### src/rtl/matmul_operand_loader_if.sv
// Byte-stream handshake between the host/DMA source and the operand loader.
interface matmul_operand_loader_if #(
  parameter int unsigned DW = 8
) ();
  logic          s_valid;
  logic [DW-1:0] s_data;
  logic          s_last;
  logic          s_ready;

  modport master (output s_valid, output s_data, output s_last, input  s_ready);
  modport slave  (input  s_valid, input  s_data, input  s_last, output s_ready);
endinterface

### src/rtl/matmul_operand_loader.sv
// Loads operand vectors A and B from a byte stream, serves them through registered
// read ports, then pulses mm_start and waits for mm_done from the dot-product engine.
module matmul_operand_loader #(
  parameter  int unsigned N  = 70,
  parameter  int unsigned DW = 8,
  localparam int unsigned AW = $clog2(N)
) (
  input  logic                    clk,
  input  logic                    resetn,
  input  logic                    i_arm,
  matmul_operand_loader_if.slave  s_if,
  input  logic [AW-1:0]           i_rd_addr_a,
  output logic [DW-1:0]           o_rd_data_a,
  input  logic [AW-1:0]           i_rd_addr_b,
  output logic [DW-1:0]           o_rd_data_b,
  output logic                    o_mm_start,
  input  logic                    i_mm_done,
  output logic                    o_busy,
  output logic                    o_err
);

  typedef enum logic [2:0] {
    ST_IDLE, ST_LOAD_A, ST_LOAD_B, ST_START, ST_WAIT
  } state_t;

  state_t        r_state;
  state_t        w_state_nxt;
  logic [AW-1:0] r_wr_idx;
  logic          r_s_ready;
  logic          r_mm_start;
  logic          r_busy;
  logic          r_err;
  logic          w_s_ready_nxt;
  logic          w_mm_start_nxt;
  logic          w_busy_nxt;
  logic          w_accept;
  logic          w_idx_last;
  logic          w_final_beat;
  logic [DW-1:0] r_mem_a [N];
  logic [DW-1:0] r_mem_b [N];
  logic [DW-1:0] r_rd_data_a;
  logic [DW-1:0] r_rd_data_b;

  // r_s_ready is high exactly in LOAD_A/LOAD_B, so an accept implies a load state
  assign w_accept     = s_if.s_valid & r_s_ready;
  assign w_idx_last   = (r_wr_idx == AW'(N - 1));
  assign w_final_beat = (r_state == ST_LOAD_B) & w_idx_last;

  always_ff @(posedge clk) begin
    if (!resetn) r_state <= ST_IDLE;
    else         r_state <= w_state_nxt;
  end

  always_comb begin
    w_state_nxt = r_state;
    case (r_state)
      ST_IDLE:   if (i_arm)                   w_state_nxt = ST_LOAD_A;
      ST_LOAD_A: if (w_accept && w_idx_last)  w_state_nxt = ST_LOAD_B;
      ST_LOAD_B: if (w_accept && w_idx_last)  w_state_nxt = ST_START;
      ST_START:                               w_state_nxt = ST_WAIT;
      ST_WAIT:   if (i_mm_done)               w_state_nxt = ST_IDLE;
      default:                                w_state_nxt = ST_IDLE;
    endcase
  end

  // Outputs are decoded from the next state so they register in step with r_state
  always_comb begin
    w_s_ready_nxt  = 1'b0;
    w_mm_start_nxt = 1'b0;
    w_busy_nxt     = 1'b0;
    w_s_ready_nxt  = (w_state_nxt == ST_LOAD_A) || (w_state_nxt == ST_LOAD_B);
    w_mm_start_nxt = (w_state_nxt == ST_START);
    w_busy_nxt     = (w_state_nxt != ST_IDLE);
  end

  always_ff @(posedge clk) begin
    if (!resetn) begin
      r_s_ready  <= 1'b0;
      r_mm_start <= 1'b0;
      r_busy     <= 1'b0;
      r_err      <= 1'b0;
      r_wr_idx   <= '0;
    end else begin
      r_s_ready  <= w_s_ready_nxt;
      r_mm_start <= w_mm_start_nxt;
      r_busy     <= w_busy_nxt;
      // Framing error: s_last must coincide exactly with B[N-1]; the load never resyncs
      if (w_accept && (s_if.s_last != w_final_beat)) r_err <= 1'b1;
      case (r_state)
        ST_IDLE:   if (i_arm) r_wr_idx <= '0;
        ST_LOAD_A: if (w_accept) r_wr_idx <= w_idx_last ? '0 : r_wr_idx + AW'(1);
        ST_LOAD_B: if (w_accept && !w_idx_last) r_wr_idx <= r_wr_idx + AW'(1);
        default:   r_wr_idx <= r_wr_idx;
      endcase
    end
  end

  // Operand storage is never cleared by reset
  always_ff @(posedge clk) begin
    if (resetn && w_accept && (r_state == ST_LOAD_A)) r_mem_a[r_wr_idx] <= s_if.s_data;
    if (resetn && w_accept && (r_state == ST_LOAD_B)) r_mem_b[r_wr_idx] <= s_if.s_data;
  end

  // Read ports return pre-write data on a same-cycle address collision
  always_ff @(posedge clk) begin
    if (!resetn) begin
      r_rd_data_a <= '0;
      r_rd_data_b <= '0;
    end else begin
      r_rd_data_a <= r_mem_a[i_rd_addr_a];
      r_rd_data_b <= r_mem_b[i_rd_addr_b];
    end
  end

  assign s_if.s_ready = r_s_ready;
  assign o_mm_start   = r_mm_start;
  assign o_busy       = r_busy;
  assign o_err        = r_err;
  assign o_rd_data_a  = r_rd_data_a;
  assign o_rd_data_b  = r_rd_data_b;

endmodule

### src/flat_wrapper.sv
// flat-port wrapper written by rule: the top's interface ports become plain ports
module matmul_operand_loader_flat 
#(
  parameter  int unsigned N  = 70,
  parameter  int unsigned DW = 8,
  localparam int unsigned AW = $clog2(N)
)
  (clk, resetn, i_arm, i_rd_addr_a, o_rd_data_a, i_rd_addr_b, o_rd_data_b, o_mm_start, i_mm_done, o_busy, o_err, s_if_s_valid, s_if_s_data, s_if_s_last, s_if_s_ready);
  matmul_operand_loader_if #(.DW(DW)) s_if_i ();
  input  logic clk;
  input  logic resetn;
  input  logic i_arm;
  input  logic [AW-1:0] i_rd_addr_a;
  output logic [DW-1:0] o_rd_data_a;
  input  logic [AW-1:0] i_rd_addr_b;
  output logic [DW-1:0] o_rd_data_b;
  output logic o_mm_start;
  input  logic i_mm_done;
  output logic o_busy;
  output logic o_err;
  input wire logic [$bits(s_if_i.s_valid)-1:0] s_if_s_valid;
  input wire logic [$bits(s_if_i.s_data)-1:0] s_if_s_data;
  input wire logic [$bits(s_if_i.s_last)-1:0] s_if_s_last;
  output wire logic [$bits(s_if_i.s_ready)-1:0] s_if_s_ready;
  assign s_if_i.s_valid = s_if_s_valid;
  assign s_if_i.s_data = s_if_s_data;
  assign s_if_i.s_last = s_if_s_last;
  assign s_if_s_ready = s_if_i.s_ready;
  matmul_operand_loader #(.N(N), .DW(DW)) u_core (.clk(clk), .resetn(resetn), .i_arm(i_arm), .s_if(s_if_i), .i_rd_addr_a(i_rd_addr_a), .o_rd_data_a(o_rd_data_a), .i_rd_addr_b(i_rd_addr_b), .o_rd_data_b(o_rd_data_b), .o_mm_start(o_mm_start), .i_mm_done(i_mm_done), .o_busy(o_busy), .o_err(o_err));
endmodule
### config.mk
export PLATFORM = asap7
export DESIGN_NAME = matmul_operand_loader_flat
export DESIGN_NICKNAME = d
export VERILOG_FILES = /design/src/rtl/matmul_operand_loader_if.sv /design/src/rtl/matmul_operand_loader.sv /design/src/flat_wrapper.sv
export SDC_FILE = /design/constraint.sdc
export NUM_CORES = 1
export LEC_CHECK = 0
export BUFFER_PORTS_ARGS = -buffer_cell BUFx3_ASAP7_75t_R
export CORE_AREA = 1.5 1.5 41.3 41.5
export CORNER = TC
export CTS_CLUSTER_SIZE = 25
export DETAILED_ROUTE_END_ITERATION = 6
export DIE_AREA = 0 0 42.8 43
export PLACE_DENSITY = 0.68
export SLEW_MARGIN = 30
export SYNTH_ARGS = -nofsm -noshare
export SYNTH_HDL_FRONTEND = slang
export SYNTH_SLANG_ARGS = --single-unit
### constraint.sdc
# times in ps, capacitances in fF
create_clock -name clk -period 419 [get_ports clk]
set_clock_uncertainty 15 [all_clocks]
set_input_delay 62.85 -clock clk [delete_from_list [all_inputs] [get_ports clk]]
set_output_delay 62.85 -clock clk [all_outputs]
set_load 5 [all_outputs]
# ---- Word-level counts from Yosys, hierarchy flattened
# Memories as Yosys holds them, arrays and structs flattened. A register that Yosys moved wholly into a read port is not among the register bits.
# Cells that the tools add are included.
dict set report totals {
  register_bits 14
  output_inout_bits 20
  in_bits 28
  elab_cells 51
  memories 2
  mem_bits_rw 1120
}
dict set report classes {
  n_addsub 1
  bitwise_logic 2
  n_reduce_logical 14
  mux 14
  n_eq_ne 12
}
# memory words word_bits read_ports rd_clocked_by_memory_dff write_ports line
set memory_table {}
lappend memory_table {u_core.r_mem_a 70 8 1 1 1 matmul_operand_loader.sv:39} ;# logic [DW-1:0] r_mem_a [N];
lappend memory_table {u_core.r_mem_b 70 8 1 1 1 matmul_operand_loader.sv:40} ;# logic [DW-1:0] r_mem_b [N];
# operator count
set ops {}
lappend ops {{7-bit two-way mux} 4}
lappend ops {{7-bit case mux with 3 select lines} 1}
lappend ops {{3-bit case mux with 5 select lines} 1}
lappend ops {{3-bit by 2-bit == test with 1-bit output, second input constant} 4}
lappend ops {{3-bit two-way mux} 4}
lappend ops {{7-bit by 1-bit adder with 7-bit output, second input constant} 1}
lappend ops {{7-bit == test, second input constant} 1}
lappend ops {{3-bit by 1-bit == test with 1-bit output, second input constant} 2}
lappend ops {{1-bit logical AND} 6}
lappend ops {{3-bit nonzero test} 2}
lappend ops {{1-bit two-way mux} 4}
lappend ops {{2-bit != test, second input constant} 2}
lappend ops {{4-bit AND reduction} 1}
lappend ops {{3-bit == test, second input constant} 1}
lappend ops {{1-bit logical NOT} 3}
lappend ops {{3-bit logical NOT} 1}
lappend ops {{1-bit bitwise AND} 2}
lappend ops {{2-bit by 1-bit != test with 1-bit output, second input constant} 1}
lappend ops {{1-bit logical OR} 1}
lappend ops {{1-bit != test} 1}

# ---- Depth between registers and ports, before layout
dict set report depth {
  depth_word 6
  depth_mapped 10
  mapped_depth_nobuf 7
}

# ---- Worst setup path after synthesis
# No wires, ideal clock.
dict set report synth_timing {
  path_kind {reg-to-reg}
  start {reg u_core.r_wr_idx[5]}
  end {mem u_core.r_mem_b[46][6]}
  stages_incl_launch_ff 11
  period_less_slack_ps 345.3
  path_buffers 3
  setup_ps 18.0
  arrival_ps 312.3
  required_time_ps 386.0
  slack_ps 73.7
  cell_sequence {DFFHQNx1 > INVx1 > AND2x2 > AND3x1 > BUFx2 > INVx1 > OR2x2 > BUFx3 > BUFx3 > NAND2x1 > OA21x2}
}
# item line
set synth_lines {}
lappend synth_lines {{from (decl)} matmul_operand_loader.sv:28} ;# logic [AW-1:0] r_wr_idx;
lappend synth_lines {{from (signal assigned)} matmul_operand_loader.sv:91} ;# ST_LOAD_A: if (w_accept) r_wr_idx <= w_idx_last ? '0 : r_wr_idx + AW'(1);
lappend synth_lines {{from (signal assigned)} matmul_operand_loader.sv:92} ;# ST_LOAD_B: if (w_accept && !w_idx_last) r_wr_idx <= r_wr_idx + AW'(1);
lappend synth_lines {{from (signal assigned)} matmul_operand_loader.sv:93} ;# default: r_wr_idx <= r_wr_idx;
lappend synth_lines {{to (decl)} matmul_operand_loader.sv:40}
# Straight into the memory's write port.

# ---- Worst setup path in the final report
dict set report layout_timing {
  start {reg u_core.r_state[1]}
  end {mem u_core.r_mem_a[35][7]}
}
dict set report layout_via {
  elab_chain_cells 4
}
# item line
set layout_rtl {}
lappend layout_rtl {{from (decl)} matmul_operand_loader.sv:26} ;# state_t r_state;
lappend layout_rtl {{from (signal assigned)} matmul_operand_loader.sv:51} ;# else r_state <= w_state_nxt;
lappend layout_rtl {{3-bit by 1-bit == test with 1-bit output} matmul_operand_loader.sv:100} ;# if (resetn && w_accept && (r_state == ST_LOAD_A)) r_mem_a[r_wr_idx] <= s_if.s_data;
lappend layout_rtl {{1-bit logical AND} matmul_operand_loader.sv:100}
lappend layout_rtl {{1-bit two-way mux} matmul_operand_loader.sv:100}
lappend layout_rtl {{1-bit two-way mux (implied by the code)} matmul_operand_loader.sv:100}
lappend layout_rtl {{to (decl)} matmul_operand_loader.sv:39}
# No other way between the ends.

==> metrics.csv <==
stage,metric,value,unit
clock_tree,Num CTS Buffers,61,
status,outcome,completed,
floorplan,Initial Util,0.499,
place,Placed Instance Area,778,um2
synthesis,post-synthesis sequential area ratio,0.426,
setup_path,maximum fanout along the worst path,20,
synthesis,synth warn,1,
synthesis,share of the synthesized area in the top cell type,0.426,
synthesis,post-synthesis instance total,6184,
synthesis,cell area after synthesis,787,um2
timing,final-report max-slew violation count,0,
clock_tree,CTS Sinks,1150,
route,drt wl/cell,2.88,um
place,RePlAce Congestion,0.590,
setup_path,kind of critical path,reg -> reg,
synthesis,Post-synth top cells,"1238 x NAND2x1, 1150 x DFFHQNx1, 689 x OA21x2",
setup_path,R2R Setup Slk,16,ps
clock_tree,insertion delay to the later sink of the worst-skew pair,118,ps
clock_tree,post-CTS setup buffers,0,
floorplan,Placement Rows,147,
route,vias,54032,
cells_and_area,fin cells,6391,
setup_path,R2R depth,8,
min_path,Hold Startpoint,i_rd_addr_a[5],
timing,fmax,2.48,GHz
synthesis,"top cells by area, synth","DFFHQNx1 43%, NAND2x1 14%, OA21x2 8.9%, AO21x1 7.2%, OA211x2 6.3%",
route,1st-pass router iterations,6,
clock_tree,H-tree levels,2,
min_path,hold path cells,4,
global_routing,number of global-route vias before repair,45565,
setup_path,Worst setup EP type,flop,
setup_path,Worst EP arrival,487,ps
route,Detailed Route Iter0 Violations,1477,
cells_and_area,area grow syn2layout,2.57,%
clock_tree,root buffer cell,BUFx8,
floorplan,placeable core area,1580,um2
floorplan,io pins,48,
floorplan,chip width,42.8,um
timing,min cycle time layout,403,ps
route,DRC Markers,0,
min_path,HP Class,in -> reg,
timing,worst rel slew slack,0.389,
synthesis,syn nets,6212,
run,number of max-cap violations,0,
timing,Final period util,0.962,
synthesis,post-synthesis area per instance,0.127,um2
place,Placed Cells,6243,
place,HPWL Detailed,12000,um
setup_path,worst r2r src,u_core.r_state[1],
synthesis,number of synthesized register bits,1150,
global_routing,"Remaining Overflow, GRT",0,
cells_and_area,fin nets,6001,
global_routing,GRT Util Overall,0.115,
route,Routed WL,18400,um
synthesis,Most used DFF post-synth,DFFHQNx1,
floorplan,Die H,43,um
pwr,Pleak,0.812,uW
timing,"Hold Vio Cnt, Final",0,
timing,Setup TNS Final,0,ps
setup_path,reg2reg end,u_core.r_mem_a[35][7],
synthesis,post-synth cell types,41,
timing,RSZ-0062 raised after global routing,no,
cells_and_area,post-route cell area,807,um2
synthesis,Yosys top cell by area,DFFHQNx1,
setup_path,CP Data Required Time,503,ps
pwr,Max VDD drop,0.00360,V
timing,hold slack,6.53,ps
setup_path,crit start category,flop,
route,Via density,8.45,
clock_tree,"Reg clk slew, reported paths",22,ps
clock_tree,worst-case clock buffer depth,3,
cells_and_area,share of cells above drive strength 1,0.292,
route,remaining antenna violation count,0,
pwr,power per standard cell area,7550,nW/um2
timing,final setup vio count,0,
global_routing,first-pass GRT wire length,27100,um
floorplan,die area,1840,um2
synthesis,ys async rst share,0,
place,port buffer count,47,
global_routing,largest net degree at the start of global routing,120,
clock_tree,CTS tree,built,
timing,measured slew at the worst slew-check pin,195,ps
min_path,Worst Hold End,u_core.o_rd_data_a[4],
synthesis,most frequent cell after synthesis,NAND2x1,
cells_and_area,antenna cells,0,
==> worst max-delay path, stage by stage, from the launching register on <==
cell and delay [ps]:
DFFHQNx1 73, AND3x1 36, AND3x1 44, BUFx3 31
AND3x1 29, BUFx6f 35, NAND2x1 61, NAND2x1 28
OA21x2 25
==> cell type report <==
type | instances | area [um2]
Fill cell | 7830 | 771
Tap cell | 368 | 10.7
Clock inverter | 20 | 2.27
Clock buffer | 93 | 23.8
Multi-Input combinational cell | 4014 | 385
Timing Repair Buffer | 275 | 28.9
Inverter | 471 | 20.7
Sequential cell | 1150 | 335
==> per-stage QoR <==
| step | total power (uW) | util | setup slack (ps) |
|---|---|---|---|
| 2_1_floorplan | 3720 | - | 73.7 |
| 3_3_place_gp | 3820 | 0.493 | 18.1 |
| 3_5_place_dp | 3820 | 0.493 | 13.1 |
| 4_1_cts | 6110 | 0.512 | 20.3 |
| 5_1_grt | 6200 | 0.512 | 6.73 |
| 6_report | 6090 | 0.512 | 15.9 |
==> power breakdown <==
| group | leakage [uW] | internal (uW) | switching [uW] |
|---|---|---|---|
| clock network | 0.0389 | 1210 | 1180 |
| logic | 0.527 | 176 | 273 |
| registers | 0.246 | 3260 | 6.50 |
==> flip-flops by register name (all words and copies together) (netlist names), 3 cells and up <==
| register | count |
|---|---|
| u_core.r_wr_idx | 7 |
| u_core.o_rd_data_b | 8 |
| u_core.r_mem_b | 560 |
| u_core.r_state | 3 |
| u_core.o_rd_data_a | 8 |
| u_core.r_mem_a | 560 |
==> what timing repair did <==
action | CTS | global route
hold endpoints to repair | 125 | 0
gates resized for setup | 0 | 1
hold buffers | 35 | 0
setup endpoints to repair | 0 | 2
==> routing by layer <==
layer	share of wire	wire length [um]	global-route usage
M2	0.39	7270	0.284
M3	0.50	9120	0.240
M4	0.094	1740	0.0175
M5	0.016	288	0.0140
M6	0	0	0
M7	0	0	0
==> logic make-up (layout without fill, tap and decap cells) <==
kind of cell           Yosys count  count (layout)  synth area share
flip-flops                    1150            1150             0.426
AND/OR/NAND/NOR               2154            2154             0.246
XOR/XNOR                         4               4          0.000815
buffers and inverters         1020             859            0.0842
AO/OA/AOI/OAI                 1856            1856             0.243
==> how the worst max path moves through the flow <==
stage,from,end,slack [ps],cells after the start
6_report,u_core.r_state[1],u_core.r_mem_a[35][7],16,8
5_1_grt,u_core.r_state[1],u_core.r_mem_a[35][7],7,8
4_1_cts,u_core.r_state[1],u_core.r_mem_a[35][7],20,8
3_5_place_dp,s_if_s_valid,u_core.r_mem_b[0][6],13,9
3_3_place_gp,s_if_s_valid,u_core.r_mem_b[0][2],18,9
2_1_floorplan,u_core.r_wr_idx[5],u_core.r_mem_b[46][6],74,10
==> cells in the final DEF (no fill, tap or decap), types with 20 or more instances in the layout <==
cell type	count
AND2x2	97
AND3x1	364
AND4x1	22
AO21x1	644
AO33x2	35
AOI211x1	20
BUFx16f	57
BUFx2	40
BUFx3	164
BUFx6f	56
DFFHQNx1	1150
INVx1	464
NAND2x1	1237
NAND2x2	37
NOR2x1	181
OA211x2	428
OA21x2	689
OR2x2	52
OR3x1	46
OR4x1	79
No activity file was read; power rests on OpenSTA's default activity.
